**src/rtl/mips_ctrl_alu_branch_if.sv**
```systemverilog
// rtl/mips_ctrl_alu_branch_if.sv - decode/execute bus between the pipeline and the decode/ALU/branch core
interface mips_ctrl_alu_branch_if;
    logic [6:0]  opcode;
    logic        skip_w;
    logic        wr;
    logic        pop;
    logic        push;
    logic        skip_m;
    logic [2:0]  func;
    logic        skip_e;
    logic [2:0]  branch;
    logic        set_c;
    logic        load;
    logic        imm2;
    logic        imm1;
    logic [15:0] a;
    logic [15:0] b;
    logic [2:0]  ex_func;
    logic        ex_skip_e;
    logic        ex_set_c;
    logic [2:0]  ex_branch;
    logic        ex_valid;
    logic [15:0] r;
    logic        z;
    logic        n;
    logic        c;
    logic        zf;
    logic        nf;
    logic        cf;
    logic        jump;

    modport slave (
        input  opcode, a, b, ex_func, ex_skip_e, ex_set_c, ex_branch, ex_valid,
        output skip_w, wr, pop, push, skip_m, func, skip_e, branch, set_c, load,
               imm2, imm1, r, z, n, c, zf, nf, cf, jump
    );

    modport master (
        output opcode, a, b, ex_func, ex_skip_e, ex_set_c, ex_branch, ex_valid,
        input  skip_w, wr, pop, push, skip_m, func, skip_e, branch, set_c, load,
               imm2, imm1, r, z, n, c, zf, nf, cf, jump
    );
endinterface

```
**src/rtl/mips_ctrl_alu_branch.sv**
```systemverilog
// rtl/mips_ctrl_alu_branch.sv - ID opcode decoder, EX ALU, registered Z/N/C flags and branch resolution
module mips_ctrl_alu_branch (
    input  logic                       clk,
    input  logic                       rst,
    mips_ctrl_alu_branch_if.slave      bus
);
    localparam logic [2:0] F_ADD = 3'b000;
    localparam logic [2:0] F_SUB = 3'b001;
    localparam logic [2:0] F_AND = 3'b010;
    localparam logic [2:0] F_OR  = 3'b011;
    localparam logic [2:0] F_NOT = 3'b100;
    localparam logic [2:0] F_SHL = 3'b101;
    localparam logic [2:0] F_SHR = 3'b110;
    localparam logic [2:0] F_MOV = 3'b111;

    logic        skip_w, wr, pop, push, skip_m, skip_e, set_c, load, imm2, imm1;
    logic [2:0]  func, branch;

    always_comb begin
        skip_w = 1'b1;
        wr     = 1'b0;
        pop    = 1'b0;
        push   = 1'b0;
        skip_m = 1'b1;
        func   = 3'b000;
        skip_e = 1'b1;
        branch = 3'b000;
        set_c  = 1'b0;
        load   = 1'b0;
        imm2   = 1'b0;
        imm1   = 1'b0;
        if (bus.opcode[6:3] == 4'b0001) begin
            func   = bus.opcode[2:0];
            skip_e = 1'b0;
            skip_w = 1'b0;
            imm2   = (bus.opcode[2:0] == F_SHL) || (bus.opcode[2:0] == F_SHR);
        end else begin
            case (bus.opcode)
                7'h01: set_c = 1'b1;
                7'h10: begin func = F_MOV; imm2 = 1'b1; skip_w = 1'b0; end
                7'h11: begin func = F_ADD; imm2 = 1'b1; skip_e = 1'b0; skip_w = 1'b0; end
                7'h18: begin skip_m = 1'b0; load = 1'b1; skip_w = 1'b0; end
                7'h19: begin skip_m = 1'b0; wr = 1'b1; end
                7'h1A: begin skip_m = 1'b0; push = 1'b1; wr = 1'b1; end
                7'h1B: begin skip_m = 1'b0; pop = 1'b1; load = 1'b1; skip_w = 1'b0; end
                7'h20: begin branch = 3'b001; imm1 = 1'b1; end
                7'h21: begin branch = 3'b010; imm1 = 1'b1; end
                7'h22: begin branch = 3'b011; imm1 = 1'b1; end
                7'h23: begin branch = 3'b100; imm1 = 1'b1; end
                default: ;
            endcase
        end
    end

    // 17-bit intermediates: bit 16 of add/sub is carry/borrow, the spare bit of each shift catches the last bit shifted out
    logic [3:0]  shamt;
    logic [16:0] sum, diff, shl, shr;
    logic [15:0] r;
    logic        c;

    assign shamt = bus.b[3:0];
    assign sum   = {1'b0, bus.a} + {1'b0, bus.b};
    assign diff  = {1'b0, bus.a} - {1'b0, bus.b};
    assign shl   = {1'b0, bus.a} << shamt;
    assign shr   = {bus.a, 1'b0} >> shamt;

    always_comb begin
        r = 16'h0000;
        c = 1'b0;
        case (bus.ex_func)
            F_ADD: begin r = sum[15:0];  c = sum[16];  end
            F_SUB: begin r = diff[15:0]; c = diff[16]; end
            F_AND: r = bus.a & bus.b;
            F_OR:  r = bus.a | bus.b;
            F_NOT: r = ~bus.a;
            F_SHL: begin r = shl[15:0];  c = shl[16];  end
            F_SHR: begin r = shr[16:1];  c = shr[0];   end
            F_MOV: r = bus.b;
            default: ;
        endcase
    end

    logic zf_q, nf_q, cf_q;
    logic zf_d, nf_d, cf_d;
    logic carry_func;

    assign carry_func = (bus.ex_func == F_ADD) || (bus.ex_func == F_SUB) ||
                        (bus.ex_func == F_SHL) || (bus.ex_func == F_SHR);

    always_comb begin
        zf_d = zf_q;
        nf_d = nf_q;
        cf_d = cf_q;
        if (bus.ex_valid) begin
            if (!bus.ex_skip_e) begin
                zf_d = (r == 16'h0000);
                nf_d = r[15];
                if (carry_func) cf_d = c;
            end
            if (bus.ex_set_c) cf_d = 1'b1;
        end
    end

    always_ff @(posedge clk) begin
        if (rst) begin
            zf_q <= 1'b0;
            nf_q <= 1'b0;
            cf_q <= 1'b0;
        end else begin
            zf_q <= zf_d;
            nf_q <= nf_d;
            cf_q <= cf_d;
        end
    end

    // Branches see the flags as they were before the instruction now in EX
    logic jump;
    always_comb begin
        jump = 1'b0;
        case (bus.ex_branch)
            3'b001: jump = 1'b1;
            3'b010: jump = zf_q;
            3'b011: jump = nf_q;
            3'b100: jump = cf_q;
            default: jump = 1'b0;
        endcase
        jump = jump & bus.ex_valid;
    end

    assign bus.skip_w = skip_w;
    assign bus.wr     = wr;
    assign bus.pop    = pop;
    assign bus.push   = push;
    assign bus.skip_m = skip_m;
    assign bus.func   = func;
    assign bus.skip_e = skip_e;
    assign bus.branch = branch;
    assign bus.set_c  = set_c;
    assign bus.load   = load;
    assign bus.imm2   = imm2;
    assign bus.imm1   = imm1;
    assign bus.r      = r;
    assign bus.z      = (r == 16'h0000);
    assign bus.n      = r[15];
    assign bus.c      = c;
    assign bus.zf     = zf_q;
    assign bus.nf     = nf_q;
    assign bus.cf     = cf_q;
    assign bus.jump   = jump;
endmodule

```
**src/flat_wrapper.sv**
```systemverilog
// flat-port wrapper written by rule: the top's interface ports become plain ports
module mips_ctrl_alu_branch_flat 
  (clk, rst, bus_opcode, bus_a, bus_b, bus_ex_func, bus_ex_skip_e, bus_ex_set_c, bus_ex_branch, bus_ex_valid, bus_skip_w, bus_wr, bus_pop, bus_push, bus_skip_m, bus_func, bus_skip_e, bus_branch, bus_set_c, bus_load, bus_imm2, bus_imm1, bus_r, bus_z, bus_n, bus_c, bus_zf, bus_nf, bus_cf, bus_jump);
  mips_ctrl_alu_branch_if bus_i ();
  input  logic clk;
  input  logic rst;
  input wire logic [$bits(bus_i.opcode)-1:0] bus_opcode;
  input wire logic [$bits(bus_i.a)-1:0] bus_a;
  input wire logic [$bits(bus_i.b)-1:0] bus_b;
  input wire logic [$bits(bus_i.ex_func)-1:0] bus_ex_func;
  input wire logic [$bits(bus_i.ex_skip_e)-1:0] bus_ex_skip_e;
  input wire logic [$bits(bus_i.ex_set_c)-1:0] bus_ex_set_c;
  input wire logic [$bits(bus_i.ex_branch)-1:0] bus_ex_branch;
  input wire logic [$bits(bus_i.ex_valid)-1:0] bus_ex_valid;
  output wire logic [$bits(bus_i.skip_w)-1:0] bus_skip_w;
  output wire logic [$bits(bus_i.wr)-1:0] bus_wr;
  output wire logic [$bits(bus_i.pop)-1:0] bus_pop;
  output wire logic [$bits(bus_i.push)-1:0] bus_push;
  output wire logic [$bits(bus_i.skip_m)-1:0] bus_skip_m;
  output wire logic [$bits(bus_i.func)-1:0] bus_func;
  output wire logic [$bits(bus_i.skip_e)-1:0] bus_skip_e;
  output wire logic [$bits(bus_i.branch)-1:0] bus_branch;
  output wire logic [$bits(bus_i.set_c)-1:0] bus_set_c;
  output wire logic [$bits(bus_i.load)-1:0] bus_load;
  output wire logic [$bits(bus_i.imm2)-1:0] bus_imm2;
  output wire logic [$bits(bus_i.imm1)-1:0] bus_imm1;
  output wire logic [$bits(bus_i.r)-1:0] bus_r;
  output wire logic [$bits(bus_i.z)-1:0] bus_z;
  output wire logic [$bits(bus_i.n)-1:0] bus_n;
  output wire logic [$bits(bus_i.c)-1:0] bus_c;
  output wire logic [$bits(bus_i.zf)-1:0] bus_zf;
  output wire logic [$bits(bus_i.nf)-1:0] bus_nf;
  output wire logic [$bits(bus_i.cf)-1:0] bus_cf;
  output wire logic [$bits(bus_i.jump)-1:0] bus_jump;
  assign bus_i.opcode = bus_opcode;
  assign bus_i.a = bus_a;
  assign bus_i.b = bus_b;
  assign bus_i.ex_func = bus_ex_func;
  assign bus_i.ex_skip_e = bus_ex_skip_e;
  assign bus_i.ex_set_c = bus_ex_set_c;
  assign bus_i.ex_branch = bus_ex_branch;
  assign bus_i.ex_valid = bus_ex_valid;
  assign bus_skip_w = bus_i.skip_w;
  assign bus_wr = bus_i.wr;
  assign bus_pop = bus_i.pop;
  assign bus_push = bus_i.push;
  assign bus_skip_m = bus_i.skip_m;
  assign bus_func = bus_i.func;
  assign bus_skip_e = bus_i.skip_e;
  assign bus_branch = bus_i.branch;
  assign bus_set_c = bus_i.set_c;
  assign bus_load = bus_i.load;
  assign bus_imm2 = bus_i.imm2;
  assign bus_imm1 = bus_i.imm1;
  assign bus_r = bus_i.r;
  assign bus_z = bus_i.z;
  assign bus_n = bus_i.n;
  assign bus_c = bus_i.c;
  assign bus_zf = bus_i.zf;
  assign bus_nf = bus_i.nf;
  assign bus_cf = bus_i.cf;
  assign bus_jump = bus_i.jump;
  mips_ctrl_alu_branch u_core (.clk(clk), .rst(rst), .bus(bus_i));
endmodule
```
**config.mk**
```make
export PLATFORM = ihp-sg13g2
export DESIGN_NAME = mips_ctrl_alu_branch_flat
export DESIGN_NICKNAME = d
export VERILOG_FILES = /design/src/rtl/mips_ctrl_alu_branch_if.sv /design/src/rtl/mips_ctrl_alu_branch.sv /design/src/flat_wrapper.sv
export SDC_FILE = /design/constraint.sdc
export NUM_CORES = 1
export LEC_CHECK = 0
export ABC_AREA = 1
export BUFFER_PORTS_ARGS = -buffer_cell sg13g2_buf_2
export CAP_MARGIN = 20
export CORE_UTILIZATION = 30
export DETAILED_ROUTE_END_ITERATION = 6
export PLACE_DENSITY_LB_ADDON = 0.08
export SLEW_MARGIN = 20
export SYNTH_ARGS = -nofsm -noshare
export SYNTH_HDL_FRONTEND = slang
export SYNTH_SLANG_ARGS = --single-unit
```
**constraint.sdc**
```tcl
create_clock -name clk -period 3 [get_ports clk]
set_input_delay 0.6 -clock clk [delete_from_list [all_inputs] [get_ports clk]]
set_output_delay 0.6 -clock clk [all_outputs]
set_load 0.005 [all_outputs]
```
; Yosys cells after proc, flatten, opt, wreduce, memory -nomap -nowiden
; Cells that the tools add are included.
[totals]
reg_bits = 3
inputBits = 50
word_cells = 83
[classes]
n_addsub = 2
n_eq_ne = 26
shift = 2
mux = 30
n_bitwise = 5
n_reduce_logical = 15
[op_table]
columns = operator, n
row1 = one-hot mux 16 bit (8 select lines), 1
row2 = "equality test 7 x 5 -> 1 bit, second input constant", 6
row3 = "equality test 7 x 6 -> 1 bit, second input constant", 4
row4 = two-way mux 1 bit, 23
row5 = "equality test 3 bit, second input constant", 7
row6 = adder 16 x 16 -> 17 bit, 1
row7 = << shifter 16 x 4 -> 17 bit, 1
row8 = >> shifter 17 x 4 -> 17 bit, 1
row9 = subtractor 16 x 16 -> 17 bit, 1
row10 = AND 16 bit, 1
row11 = logical NOT 16 bit, 1
row12 = inverter 16 bit, 1
row13 = bitwise OR 16 bit, 1
row14 = "equality test 3 x 2 -> 1 bit, second input constant", 4
row15 = one-hot mux 3 bit (4 select lines), 1
row16 = OR reduction 4 bit, 3
row17 = two-way mux 3 bit, 3
row18 = one-hot mux 1 bit (4 select lines), 2
row19 = "equality test 7 x 1 -> 1 bit, second input constant", 1
row20 = "equality test 3 x 1 -> 1 bit, second input constant", 2
row21 = OR reduction 2 bit, 3
row22 = "equality test 4 x 1 -> 1 bit, second input constant", 1
row23 = logical OR 1 bit, 4
row24 = logical NOT 3 bit, 1
row25 = 6 further kinds, 6

; Longest topological paths before layout
; Gate-level depths: netlist (run 1).
[logic_depth]
depth_word = 7
mapped_depth = 27
ltp_nobuf = 27

; Worst setup path before layout (run 1)
; No wires, ideal clock.
[synth_timing]
path_kind = input to output
start = input port bus_b[1]
end = output port bus_z
t_arrival_ps = 2128
slack_ps = 272
cell_stages = 24
path_buffers = 1
path_cell_list = buf_16 xor2_1 nand2_2 nand3_1 nand3_1 nand2_2 nand2_2 nand2_2 nand3_1 nand2_2 nand3_1 nand2_2 nand2_1 nand2_2 nand2_2 nand2_2 nand3_1 nor2_2 nand2_2 nor2_2 nand2_2 nor2_2 nand2_2 inv_1
[synth_between]
elab_chain_cells = 3
elab_cells_between_ends = 8
[synth_rtl]
columns = item, line_no
row1 = start: declaration, flat_wrapper.sv:9  ; input wire logic [$bits(bus_i.b)-1:0] bus_b;
row2 = "subtractor 16 x 16 -> 17 bit, or another cell as far along", mips_ctrl_alu_branch.sv:63  ; assign diff = {1'b0, bus.a} - {1'b0, bus.b};
row3 = one-hot mux 16 bit (8 select lines) (*), mips_ctrl_alu_branch.sv:70  ; case (bus.ex_func)
row4 = named net bus_r[10], flat_wrapper.sv:27  ; output wire logic [$bits(bus_i.r)-1:0] bus_r;
row5 = logical NOT 16 bit (*), mips_ctrl_alu_branch.sv:143  ; assign bus.z = (r == 16'h0000);
row6 = end: declaration, flat_wrapper.sv:28  ; output wire logic [$bits(bus_i.z)-1:0] bus_z;
; The timed path passes the listed nets; every way through them passes the cells marked *.

; Worst setup path in the final report (run 1)
[layout_timing]
start = input port bus_b[0]
end = output port bus_z
[layout_between]
elab_chain_cells = 3
elab_cells_between_ends = 8
[layout_rtl]
columns = item, line_no
row1 = "subtractor 16 x 16 -> 17 bit, or another cell as far along", mips_ctrl_alu_branch.sv:63
row2 = one-hot mux 16 bit (8 select lines) (*), mips_ctrl_alu_branch.sv:70
row3 = logical NOT 16 bit (*), mips_ctrl_alu_branch.sv:143
; Every way passes the cells marked *; elsewhere a longest branch is shown, timed or not.

==> impl_metrics.prom, run 1 <==
# TYPE chip_impl_metric gauge
chip_impl_info{name="grt_setup_unrepaired",value="true"} 1
chip_impl_metric{name="max_freq",unit="MHz"} 323
chip_impl_metric{name="drt_wl_total",unit="um"} 23500
chip_impl_metric{name="clock_tree_skew_after_final_layout",unit="ns"} 0
chip_impl_metric{name="dieArea",unit="sq mm"} 0.0334
chip_impl_metric{name="power_per_cell_area",unit="mW/mm^2"} 71.8
chip_impl_metric{name="final_hold_slack",unit="ns"} 0.369
chip_impl_metric{name="track_usage",unit=""} 0.0940
chip_impl_info{name="failed_checks",value="setup timing"} 1
chip_impl_metric{name="number_of_nets_in_the_finished_design",unit=""} 1141
chip_impl_metric{name="power.switching_fraction",unit=""} 0.464
chip_impl_info{name="hold_path.class",value="register to register"} 1
chip_impl_metric{name="wire_per_inst",unit="um"} 21.6
chip_impl_metric{name="regToRegSetupSlack",unit="ns"} 2.47
chip_impl_metric{name="power.clock.fraction",unit=""} 0.136
chip_impl_info{name="cells_along_the_critical_path",value="buf_16 > buf_8 > buf_1 > nand2_1 > o21ai_1 > mux2_1 > buf_1 > buf_1 > nor2_1 > a21oi_1 > a221oi_1 > nand2_1 > nor3_2 > nand2_2 > nor2_2 > nand2_2 > nor2_2 > nand2_2 > nor2_2 > nand2_2 > nor2_2 > nand2_2 > inv_2 > buf_8"} 1
chip_impl_info{name="critPathCaptureType",value="output pin"} 1
chip_impl_metric{name="max-vdd-ir-drop",unit="mV"} 2.13
chip_impl_info{name="worstSetupStartpoint",value="bus_b[0]"} 1
chip_impl_metric{name="hold_depth",unit=""} 2
chip_impl_metric{name="top_level_ports",unit=""} 89
chip_impl_metric{name="grt_first_pass_wirelength",unit="um"} 37100
chip_impl_metric{name="regArea",unit="sq um"} 147
chip_impl_info{name="cts_root_buf",value="sg13g2_buf_8"} 1
chip_impl_metric{name="timing.final.crit_share",unit=""} 1.03
chip_impl_metric{name="postPlaceCellArea",unit="sq mm"} 0.00879
chip_impl_metric{name="number_of_maximum_capacitance_constraint_violations",unit=""} 0
chip_impl_metric{name="rows",unit=""} 38
chip_impl_metric{name="timing.critical_path.arrival",unit="ns"} 2.50
chip_impl_info{name="synth_top_cells_by_count",value="165 x sg13g2_nand2_1, 126 x sg13g2_inv_1, 88 x sg13g2_nor2_1, 76 x sg13g2_a21oi_1, 63 x sg13g2_nand3_1"} 1
chip_impl_info{name="setup.worst_path.class",value="input port to output pin"} 1
chip_impl_metric{name="hpwlAfterDp",unit="um"} 20600
chip_impl_metric{name="post-route-drc-count",unit=""} 0
chip_impl_metric{name="p_leak",unit="nW"} 752
chip_impl_metric{name="grt_antenna_before_repair",unit=""} 0
chip_impl_info{name="worst_hold_startpoint",value="u_core.bus.nf"} 1
chip_impl_metric{name="core_area",unit="sq mm"} 0.0212
chip_impl_metric{name="port-buffer-count",unit=""} 88
chip_impl_metric{name="final_area",unit="sq mm"} 0.00949
chip_impl_metric{name="globalRoutemetal2Util",unit=""} 0.221
chip_impl_metric{name="post_layout_min_period",unit="ns"} 3.10
chip_impl_metric{name="finalSetupViolCount",unit=""} 2
chip_impl_metric{name="post-layout-total-power",unit="mW"} 0.681
chip_impl_metric{name="post_route_cells_drive_above_1_share",unit=""} 0.178
chip_impl_metric{name="post_layout_nonfiller_instances",unit=""} 1090
chip_impl_info{name="startpoint_type_of_the_worst_setup_path",value="input port"} 1
chip_impl_metric{name="cts-buffers-inserted",unit=""} 3
chip_impl_metric{name="p_sw",unit="mW"} 0.316
chip_impl_metric{name="synth-warning-count",unit=""} 1
chip_impl_metric{name="netlist.area_leader.share",unit=""} 0.183
chip_impl_metric{name="mean_instance_size_in_the_synthesized_netlist",unit="sq um"} 8.57
chip_impl_metric{name="first_global_vias",unit=""} 5884
chip_impl_info{name="cts_tree",value="done"} 1
chip_impl_info{name="hold_path_end",value="u_core.bus.nf"} 1
chip_impl_info{name="run_status",value="complete, but fails checks"} 1
chip_impl_metric{name="fillers",unit=""} 1510
chip_impl_metric{name="yosysSeqAreaShare",unit=""} 0.0225
chip_impl_metric{name="critical_path.max_fanout",unit=""} 7
chip_impl_metric{name="cts_sinks",unit=""} 3
chip_impl_metric{name="initial_utilization",unit=""} 0.309
chip_impl_metric{name="worst_margin_slew",unit="ns"} 0.547
chip_impl_info{name="r2r-start",value="u_core.bus.cf"} 1
chip_impl_info{name="post_synth_main_area_contributors",value="sg13g2_nand2_1 18%, sg13g2_a21oi_1 11%, sg13g2_inv_1 10%"} 1
chip_impl_metric{name="clkLatencyLatePin",unit="ns"} 0.12
chip_impl_metric{name="cp_slowest_stage_delay",unit="ns"} 0.17
chip_impl_metric{name="areaGrowthSynthToFinish",unit="%"} 45.1
chip_impl_metric{name="p_int",unit="mW"} 0.364
chip_impl_metric{name="placed_cells",unit=""} 1041
chip_impl_info{name="critical_path.slowest_cell",value="sg13g2_mux2_1"} 1
chip_impl_metric{name="grt_max_degree",unit=""} 9
chip_impl_metric{name="post_drt_via_cell_ratio",unit=""} 5.38
chip_impl_metric{name="grt_overflow_total",unit=""} 0
chip_impl_metric{name="layout_setup_ws",unit="ns"} -0.0986
chip_impl_metric{name="timing.critical_path.required",unit="ns"} 2.40
chip_impl_info{name="gr-max-usage-layer",value="Metal2"} 1
chip_impl_info{name="synth_top_flop_cell",value="sg13g2_dfrbpq_1"} 1
chip_impl_metric{name="finalHoldViolCount",unit=""} 0
chip_impl_metric{name="slew_headroom",unit=""} 0.782
chip_impl_metric{name="power.sequential.fraction",unit=""} 0.087
chip_impl_metric{name="pre_cts_slack",unit="ns"} -0.266
chip_impl_metric{name="postRouteAntennaNets",unit=""} 0
chip_impl_info{name="post-synth-top-count-cell",value="sg13g2_nand2_1"} 1
chip_impl_metric{name="final_core_density",unit=""} 0.448
chip_impl_metric{name="synth_cell_type_count",unit=""} 34
chip_impl_metric{name="pins_over_their_fanout_limit",unit=""} 0
chip_impl_metric{name="synth_cells",unit=""} 763
chip_impl_metric{name="drt_iter0_markers",unit=""} 348
chip_impl_metric{name="grt_use_metal4",unit=""} 0.000537
chip_impl_metric{name="synth_seq_cells",unit=""} 3
chip_impl_metric{name="ctsLongestPathBuffers",unit=""} 2
chip_impl_metric{name="routed-via-count",unit=""} 5865
chip_impl_metric{name="p_comb_frac",unit=""} 0.777
chip_impl_metric{name="setup_total_negative_slack",unit="ns"} -0.128
chip_impl_metric{name="timing_max_transition_violations_final",unit=""} 0
chip_impl_metric{name="timing.reg2reg.worst_path_depth",unit=""} 3
chip_impl_info{name="worst_path_most_repeated_cell",value="sg13g2_nand2_2"} 1
chip_impl_metric{name="fp.dieW",unit="um"} 183
chip_impl_metric{name="ctsHtreeMaxLevel",unit=""} 1
chip_impl_metric{name="detail_route.first_pass.iterations",unit=""} 5
chip_impl_metric{name="synth.cell_area",unit="sq mm"} 0.00654
chip_impl_info{name="cell_taking_the_most_area_after_synthesis",value="sg13g2_nand2_1"} 1
chip_impl_metric{name="globalRoutemetal3Util",unit=""} 0.161
chip_impl_metric{name="clock_slew_at_reported_path_ffs",unit="ns"} 0.02
chip_impl_metric{name="insertedDiodeCount",unit=""} 0
chip_impl_metric{name="gpl.final_weighted_congestion",unit=""} 0.548
chip_impl_metric{name="multi_input_area",unit="sq mm"} 0.00549
chip_impl_metric{name="dieHeight",unit="um"} 183
chip_impl_metric{name="tap_cell_instance_count",unit=""} 0
chip_impl_info{name="reg2reg_to",value="u_core.bus.cf"} 1
flip-flops by register name (all words and copies together), names as in the netlist:
register	count
u_core.bus.cf	1
u_core.bus.nf	1
u_core.bus.zf	1
layout make-up:
type | count | share of cell area
sequential | 3 | 0.0155
timing repair buffer | 350 | 0.320
tie | 3 | 0.00229
clock inverter | 1 | 0.000573
clock buffer | 3 | 0.00745
multi-input combinational | 600 | 0.578
inverter | 130 | 0.0761
per-layer routing:
layer / part of all wire / wire (um) / vias to the layer above
Metal5: 0 / 0 / -
Metal4: 0.036 / 855 / 0
Metal3: 0.47 / 11100 / 136
Metal2: 0.49 / 11600 / 2610
Metal1: - / - / 3119
power groups by stage:
stage | Sequential, mW | Clock (mW) | Combinational (mW)
after floorplan | 0.0590 | 0 | 0.265
after global placement | 0.0592 | 0 | 0.483
after detailed placement | 0.0594 | 0 | 0.484
after CTS | 0.0592 | 0.0930 | 0.513
after global routing | 0.0593 | 0.0954 | 0.591
final | 0.0590 | 0.0928 | 0.529
what timing repair did:
action                     in CTS  in global routing
setup endpoints to repair       7                  8
setup buffers                  40                  9
pin swaps                      21                 29
hold buffers                    0                  0
gates cloned                    0                  0
resized for setup              24                 27
layout by cell type, fill, tap and decap left out, types with 4 or more instances in the layout:
cell and instances:
sg13g2_a22oi_1 13, sg13g2_buf_8 17, sg13g2_nand3_1 63, sg13g2_nor2_2 9
sg13g2_o21ai_1 56, sg13g2_buf_2 98, sg13g2_inv_1 123, sg13g2_buf_1 234
sg13g2_mux2_1 9, sg13g2_nand2b_1 13, sg13g2_nand2_1 150, sg13g2_a21oi_1 70
sg13g2_nand2_2 43, sg13g2_nor2b_1 11, sg13g2_a221oi_1 9, sg13g2_nor4_1 6
sg13g2_nand4_1 4, sg13g2_a21oi_2 7, sg13g2_nor3_1 19, sg13g2_a21o_1 8
sg13g2_xnor2_1 6, sg13g2_inv_2 8, sg13g2_nor2_1 82, sg13g2_nand3b_1 11
how the worst max path moves through the flow:
stage / end / slack [ns] / cells past startpoint
2_1_floorplan: bus_z / 0.27 / 24
3_5_place_dp: bus_z / -0.27 / 28
6_report: bus_z / -0.1 / 24
3_3_place_gp: bus_z / -0.27 / 28
4_1_cts: bus_z / -0.15 / 27
5_1_grt: bus_z / -0.31 / 23
cell families (layout without fill, tap and decap cells):
kind of cell	Yosys count	count (layout)	share of synthesized area
simple gates	421	421	0.537
flops	3	3	0.0225
mux	9	9	0.0250
other cells	1	3	0.00111
compound gates	163	163	0.242
xor+xnor	7	7	0.0155
buf+inv	159	484	0.157
critical path: cells and delay by family:
kind            cells  cell delay, ns
simple gates       13            0.97
mux                 1            0.17
buf+inv             7            0.45
compound gates      3            0.30
Note: power is estimated with default switching activity, not from simulation.
==> inputs of run 2 (changes only) <==
--- a/config.mk
+++ b/config.mk
@@ -15,3 +15,4 @@
 export SYNTH_ARGS = -nofsm -noshare
 export SYNTH_HDL_FRONTEND = slang
 export SYNTH_SLANG_ARGS = --single-unit
+export TNS_END_PERCENT = 10
==> impl_metrics.prom, run 2 (synthesized netlist as in run 1, its figures left out) <==
# TYPE chip_impl_metric gauge
chip_impl_metric{name="gpl.final_weighted_congestion",unit=""} 0.548
chip_impl_metric{name="critical_path.max_fanout",unit=""} 7
chip_impl_metric{name="insertedDiodeCount",unit=""} 0
chip_impl_metric{name="final_area",unit="sq mm"} 0.00938
chip_impl_metric{name="final_hold_slack",unit="ns"} 0.369
chip_impl_metric{name="grt_overflow_total",unit=""} 0
chip_impl_info{name="critical-path-top-delay-family",value="simple AND/OR/NAND/NOR gates"} 1
chip_impl_metric{name="postRouteAntennaNets",unit=""} 0
chip_impl_metric{name="initial_utilization",unit=""} 0.309
chip_impl_metric{name="wire_per_inst",unit="um"} 21.6
chip_impl_metric{name="finalHoldViolCount",unit=""} 0
chip_impl_metric{name="hpwlAfterDp",unit="um"} 20600
chip_impl_info{name="run_status",value="complete, but fails checks"} 1
chip_impl_metric{name="cp_slowest_stage_delay",unit="ns"} 0.15
chip_impl_metric{name="path_buf_inv",unit=""} 5
chip_impl_metric{name="p_leak",unit="nW"} 756
chip_impl_metric{name="grt_first_pass_wirelength",unit="um"} 37000
chip_impl_metric{name="multi_input_area",unit="sq mm"} 0.00545
chip_impl_metric{name="port-buffer-count",unit=""} 88
chip_impl_info{name="critical_path.slowest_cell",value="sg13g2_o21ai_1"} 1
chip_impl_metric{name="cts-buffers-inserted",unit=""} 3
chip_impl_metric{name="number_of_nets_in_the_finished_design",unit=""} 1136
chip_impl_info{name="critPathCaptureType",value="output pin"} 1
chip_impl_metric{name="clkLatencyLatePin",unit="ns"} 0.12
chip_impl_metric{name="pins_over_their_fanout_limit",unit=""} 0
chip_impl_info{name="layout.cells.most_common",value="sg13g2_buf_1"} 1
chip_impl_metric{name="track_usage",unit=""} 0.0939
chip_impl_metric{name="power_per_cell_area",unit="mW/mm^2"} 71.7
chip_impl_metric{name="tap_cell_instance_count",unit=""} 0
chip_impl_metric{name="post_layout_min_period",unit="ns"} 3.11
chip_impl_metric{name="grt_max_degree",unit=""} 9
chip_impl_info{name="failed_checks",value="setup timing"} 1
chip_impl_metric{name="rows",unit=""} 38
chip_impl_metric{name="core_area",unit="sq mm"} 0.0212
chip_impl_metric{name="regArea",unit="sq um"} 147
chip_impl_metric{name="post_layout_nonfiller_instances",unit=""} 1085
chip_impl_metric{name="routed-via-count",unit=""} 5828
chip_impl_metric{name="fp.dieW",unit="um"} 183
chip_impl_info{name="layout.cells.most_common_list",value="231 x sg13g2_buf_1, 154 x sg13g2_nand2_1, 126 x sg13g2_inv_1"} 1
chip_impl_metric{name="max_freq",unit="MHz"} 322
chip_impl_info{name="setup.worst_path.class",value="input port to output pin"} 1
chip_impl_metric{name="clock_tree_skew_after_final_layout",unit="ns"} 0
chip_impl_metric{name="first_global_vias",unit=""} 5883
chip_impl_info{name="cts_root_buf",value="sg13g2_buf_8"} 1
chip_impl_metric{name="finalSetupViolCount",unit=""} 3
chip_impl_info{name="startpoint_type_of_the_worst_setup_path",value="input port"} 1
chip_impl_metric{name="timing.critical_path.required",unit="ns"} 2.40
chip_impl_metric{name="fillers",unit=""} 1519
chip_impl_metric{name="dieArea",unit="sq mm"} 0.0334
chip_impl_metric{name="clock_slew_at_reported_path_ffs",unit="ns"} 0.02
chip_impl_info{name="grt_setup_unrepaired",value="true"} 1
chip_impl_metric{name="timing.critical_path.arrival",unit="ns"} 2.51
chip_impl_metric{name="slew_headroom",unit=""} 0.774
chip_impl_metric{name="post-route-drc-count",unit=""} 0
chip_impl_metric{name="drt_wl_total",unit="um"} 23400
chip_impl_metric{name="drt_iter0_markers",unit=""} 298
chip_impl_metric{name="placed_cells",unit=""} 1041
chip_impl_metric{name="ctsHtreeMaxLevel",unit=""} 1
chip_impl_metric{name="post_drt_via_cell_ratio",unit=""} 5.37
chip_impl_metric{name="post_route_cells_drive_above_1_share",unit=""} 0.167
chip_impl_metric{name="dieHeight",unit="um"} 183
chip_impl_metric{name="top_level_ports",unit=""} 89
chip_impl_metric{name="ctsLongestPathBuffers",unit=""} 2
chip_impl_metric{name="timing.final.crit_share",unit=""} 1.04
chip_impl_metric{name="postPlaceCellArea",unit="sq mm"} 0.00879
chip_impl_metric{name="areaGrowthSynthToFinish",unit="%"} 43.3
chip_impl_metric{name="cts.hold.buffers_added",unit=""} 0
chip_impl_metric{name="timing_max_transition_violations_final",unit=""} 0
chip_impl_info{name="cts_tree",value="done"} 1
chip_impl_info{name="hold_path.class",value="register to register"} 1
chip_impl_metric{name="worst_margin_slew",unit="ns"} 0.567
chip_impl_metric{name="number_of_maximum_capacitance_constraint_violations",unit=""} 0
chip_impl_metric{name="max-vdd-ir-drop",unit="mV"} 2.13
chip_impl_metric{name="layout_setup_ws",unit="ns"} -0.109
chip_impl_metric{name="cts_sinks",unit=""} 3
chip_impl_metric{name="detail_route.first_pass.iterations",unit=""} 4
chip_impl_metric{name="grt_antenna_before_repair",unit=""} 0
-- run 2: cell types whose count changed in the layout (fill, tap and decap cells not counted), sizes merged --
cell / previous run / this run
buf: 353 / 348
-- run 2: layout make-up --
type | instances | share of cell area
multi-input cells | 600 | 0.582
repair buffers | 345 | 0.316
inverters | 130 | 0.0764
flip-flops and latches | 3 | 0.0157
clock buffers | 3 | 0.00755
tie cells | 3 | 0.00232
clock inverters | 1 | 0.000581
-- run 2: what timing repair did --
| item | 4_1_cts | 5_1_grt |
|---|---|---|
| gates resized for setup | 16 | 18 |
| endpoints found under the hold margin | 0 | 0 |
| setup endpoints to repair | 7 | 9 |
| setup buffers | 37 | 5 |
| pin swaps | 17 | 21 |
-- run 2: power breakdown --
| part | total, mW | switching [mW] | internal [mW] |
|---|---|---|---|
| registers | 0.0591 | 0.00133 | 0.0577 |
| clock network | 0.0928 | 0.0182 | 0.0740 |
| logic | 0.520 | 0.294 | 0.226 |
-- run 2: routing by layer --
layer   wire length (um)  part of all wire  global-route usage
Metal5                 0                 0                   0
Metal4               762             0.033            0.000537
Metal2             11700              0.50               0.220
Metal3             11000              0.47               0.161
-- run 2: path summary, 6_finish.rpt --
| path | startpoint | endpoint | slack [ns] | depth (start not counted) |
|---|---|---|---|---|
| setup / recovery | bus_b[0] | bus_z | -0.11 | 28 |
| setup reg to reg | u_core.bus.cf | u_core.bus.cf | 2.47 | 3 |
| hold reg to reg | u_core.bus.nf | u_core.bus.nf | 0.37 | 2 |
| hold / removal | u_core.bus.nf | u_core.bus.nf | 0.37 | 2 |
-- run 2: through the flow --
| step | TNS, ns | worst slack [ns] | utilization | total power [mW] |
|---|---|---|---|---|
| after floorplan | 0 | 0.272 | - | 0.324 |
| after global placement | -0.636 | -0.267 | 0.415 | 0.542 |
| after detailed placement | -0.890 | -0.266 | 0.415 | 0.544 |
| after CTS | -0.371 | -0.148 | 0.438 | 0.662 |
| after global routing | -1.63 | -0.307 | 0.443 | 0.736 |
| final | -0.209 | -0.109 | 0.443 | 0.672 |
-- run 2: worst register-to-register path: stages, from the launching register on --
cell and delay [ns]:
sg13g2_dfrbpq_1 0.18, sg13g2_inv_1 0.05, sg13g2_a21oi_1 0.08, sg13g2_nor2b_1 0.10
==> inputs of run 3 (changes only) <==
--- a/config.mk
+++ b/config.mk
@@ -8,8 +8,11 @@
 export ABC_AREA = 1
 export BUFFER_PORTS_ARGS = -buffer_cell sg13g2_buf_2
 export CAP_MARGIN = 20
+export CELL_PAD_IN_SITES_DETAIL_PLACEMENT = 1
+export CELL_PAD_IN_SITES_GLOBAL_PLACEMENT = 2
 export CORE_UTILIZATION = 30
 export DETAILED_ROUTE_END_ITERATION = 6
+export GPL_ROUTABILITY_DRIVEN = 1
 export PLACE_DENSITY_LB_ADDON = 0.08
 export SLEW_MARGIN = 20
 export SYNTH_ARGS = -nofsm -noshare
==> impl_metrics.prom, run 3 (synthesized netlist as in run 1, its figures left out) <==
# TYPE chip_impl_metric gauge
chip_impl_info{name="startpoint_type_of_the_worst_setup_path",value="input port"} 1
chip_impl_metric{name="post_route_cells_drive_above_1_share",unit=""} 0.190
chip_impl_metric{name="grt_first_pass_wirelength",unit="um"} 43900
chip_impl_metric{name="timing.critical_path.required",unit="ns"} 2.40
chip_impl_metric{name="initial_utilization",unit=""} 0.309
chip_impl_metric{name="clkLatencyLatePin",unit="ns"} 0.12
chip_impl_metric{name="regArea",unit="sq um"} 147
chip_impl_metric{name="timing_max_transition_violations_final",unit=""} 0
chip_impl_metric{name="routed-via-count",unit=""} 6236
chip_impl_metric{name="drt_wl_total",unit="um"} 28600
chip_impl_metric{name="setup_total_negative_slack",unit="ns"} -0.639
chip_impl_metric{name="post_layout_min_period",unit="ns"} 3.18
chip_impl_metric{name="pins_over_their_fanout_limit",unit=""} 0
chip_impl_info{name="critical_path.slowest_cell",value="sg13g2_nand3_1"} 1
chip_impl_metric{name="slew_headroom",unit=""} 0.868
chip_impl_metric{name="layout_setup_ws",unit="ns"} -0.177
chip_impl_metric{name="rows",unit=""} 38
chip_impl_metric{name="p_sw",unit="mW"} 0.352
chip_impl_metric{name="multi_input_area",unit="sq mm"} 0.00557
chip_impl_metric{name="cts_sinks",unit=""} 3
chip_impl_info{name="critical-path-top-delay-family",value="simple AND/OR/NAND/NOR gates"} 1
chip_impl_metric{name="post_layout_nonfiller_instances",unit=""} 1129
chip_impl_metric{name="dieHeight",unit="um"} 183
chip_impl_info{name="layout.cells.most_common",value="sg13g2_buf_1"} 1
chip_impl_metric{name="clock_slew_at_reported_path_ffs",unit="ns"} 0.02
chip_impl_metric{name="grt_max_degree",unit=""} 9
chip_impl_info{name="hold_path.class",value="register to register"} 1
chip_impl_metric{name="critical_path.max_fanout",unit=""} 7
chip_impl_metric{name="power.switching_fraction",unit=""} 0.479
chip_impl_metric{name="worst_margin_slew",unit="ns"} 0.330
chip_impl_info{name="worst_hold_startpoint",value="u_core.bus.nf"} 1
chip_impl_metric{name="drt_iter0_markers",unit=""} 430
chip_impl_metric{name="hpwlAfterDp",unit="um"} 24100
chip_impl_metric{name="post_drt_via_cell_ratio",unit=""} 5.52
chip_impl_metric{name="postRouteAntennaNets",unit=""} 0
chip_impl_metric{name="number_of_maximum_capacitance_constraint_violations",unit=""} 0
chip_impl_metric{name="top_level_ports",unit=""} 89
chip_impl_metric{name="post-route-drc-count",unit=""} 0
chip_impl_metric{name="max-vdd-ir-drop",unit="mV"} 0.962
chip_impl_metric{name="dieArea",unit="sq mm"} 0.0334
chip_impl_info{name="critPathCaptureType",value="output pin"} 1
chip_impl_metric{name="p_comb_frac",unit=""} 0.795
chip_impl_metric{name="finalSetupViolCount",unit=""} 6
chip_impl_metric{name="ctsHtreeMaxLevel",unit=""} 1
chip_impl_metric{name="insertedDiodeCount",unit=""} 0
chip_impl_metric{name="finalHoldViolCount",unit=""} 0
chip_impl_metric{name="timing.final.crit_share",unit=""} 1.06
chip_impl_info{name="worstSetupStartpoint",value="bus_b[0]"} 1
chip_impl_metric{name="power_per_cell_area",unit="mW/mm^2"} 74.8
chip_impl_info{name="run_status",value="complete, but fails checks"} 1
chip_impl_metric{name="grt_antenna_before_repair",unit=""} 0
chip_impl_metric{name="gpl.final_weighted_congestion",unit=""} 0.525
chip_impl_info{name="cts_tree",value="done"} 1
chip_impl_metric{name="p_int",unit="mW"} 0.383
chip_impl_metric{name="first_global_vias",unit=""} 6519
chip_impl_metric{name="fillers",unit=""} 1892
chip_impl_info{name="setup.worst_path.class",value="input port to output pin"} 1
chip_impl_metric{name="detail_route.first_pass.iterations",unit=""} 4
chip_impl_info{name="layout.cells.most_common_list",value="271 x sg13g2_buf_1, 143 x sg13g2_nand2_1, 121 x sg13g2_inv_1"} 1
chip_impl_metric{name="core_area",unit="sq mm"} 0.0212
chip_impl_metric{name="power.sequential.fraction",unit=""} 0.080
chip_impl_metric{name="pre_cts_slack",unit="ns"} -0.288
chip_impl_metric{name="fp.dieW",unit="um"} 183
chip_impl_metric{name="timing.critical_path.arrival",unit="ns"} 2.58
chip_impl_metric{name="path_buf_inv",unit=""} 7
chip_impl_metric{name="ctsLongestPathBuffers",unit=""} 2
chip_impl_metric{name="track_usage",unit=""} 0.112
chip_impl_metric{name="cp_slowest_stage_delay",unit="ns"} 0.18
chip_impl_info{name="cts_root_buf",value="sg13g2_buf_8"} 1
chip_impl_metric{name="final_hold_slack",unit="ns"} 0.358
chip_impl_metric{name="number_of_nets_in_the_finished_design",unit=""} 1180
chip_impl_metric{name="placed_cells",unit=""} 1052
chip_impl_metric{name="port-buffer-count",unit=""} 88
chip_impl_metric{name="p_leak",unit="nW"} 615
chip_impl_metric{name="cts.hold.buffers_added",unit=""} 0
chip_impl_metric{name="power.clock.fraction",unit=""} 0.125
chip_impl_metric{name="wire_per_inst",unit="um"} 25.3
chip_impl_info{name="r2r-start",value="u_core.bus.cf"} 1
chip_impl_info{name="grt_setup_unrepaired",value="true"} 1
chip_impl_metric{name="areaGrowthSynthToFinish",unit="%"} 50.4
chip_impl_metric{name="tap_cell_instance_count",unit=""} 0
chip_impl_metric{name="cts-buffers-inserted",unit=""} 3
chip_impl_metric{name="clock_tree_skew_after_final_layout",unit="ns"} 0
chip_impl_info{name="cells_along_the_critical_path",value="buf_16 > buf_4 > nand2_1 > o21ai_1 > nand2b_1 > o21ai_1 > buf_1 > buf_1 > buf_1 > a21oi_1 > a21oi_1 > nand3_1 > nor2_2 > nand2_2 > nor2_2 > nand2_2 > nor2_2 > nand2_2 > nor2_2 > nand2_2 > nor2_2 > nand2_2 > inv_2 > buf_8"} 1
chip_impl_metric{name="max_freq",unit="MHz"} 315
chip_impl_metric{name="grt_overflow_total",unit=""} 0
chip_impl_info{name="failed_checks",value="setup timing"} 1
-- run 3: changes by cell type in the layout (fill, tap and decap cells not counted), sizes merged --
cell / delta
buf: +44
-- run 3: cell type report --
class / count / area share
clock buffer: 3 / 0.00719
clock inverter: 1 / 0.000553
inverter: 130 / 0.0745
multi-input combinational: 600 / 0.566
sequential: 3 / 0.0149
tie: 3 / 0.00221
timing repair buffer: 389 / 0.334
-- run 3: layer usage --
| layer | track usage | vias to the layer above | wire [um] |
|---|---|---|---|
| Metal1 | - | 3210 | - |
| Metal2 | 0.281 | 2868 | 15000 |
| Metal3 | 0.175 | 155 | 12400 |
| Metal4 | 0.00416 | 3 | 1100 |
| Metal5 | 0 | - | 50 |
-- run 3: power by group through the flow --
stage / registers (mW) / logic, mW / clock network (mW)
3_5_place_dp: 0.0592 / 0.499 / 0
2_1_floorplan: 0.0590 / 0.265 / 0
6_report: 0.0589 / 0.585 / 0.0918
4_1_cts: 0.0589 / 0.551 / 0.0922
3_3_place_gp: 0.0591 / 0.487 / 0
5_1_grt: 0.0590 / 0.647 / 0.0954
-- run 3: worst paths after layout --
path	to	slack, ns	cells past startpoint
max reg2reg	u_core.bus.cf	2.49	3
min	u_core.bus.nf	0.36	2
min reg2reg	u_core.bus.nf	0.36	2
max	bus_z	-0.18	24
-- run 3: metrics by stage --
step | total power [mW] | utilization | area, sq um
after CTS | 0.702 | 0.453 | 9580
final | 0.735 | 0.465 | 9840
after detailed placement | 0.558 | 0.416 | 8810
after floorplan | 0.324 | - | 6560
after global routing | 0.801 | 0.465 | 9840
after global placement | 0.546 | 0.416 | 8810
-- run 3: repair_timing --
item / 4_1_cts / 5_1_grt
pin swaps: 29 / 32
setup buffers: 57 / 16
resized for setup: 49 / 31
endpoints found under the setup margin: 6 / 9
-- run 3: tightest hold or removal path, cell delays in order (launching register included) --
cell and delay (ns):
sg13g2_dfrbpq_1 0.18, sg13g2_o21ai_1 0.11, sg13g2_a21oi_1 0.03
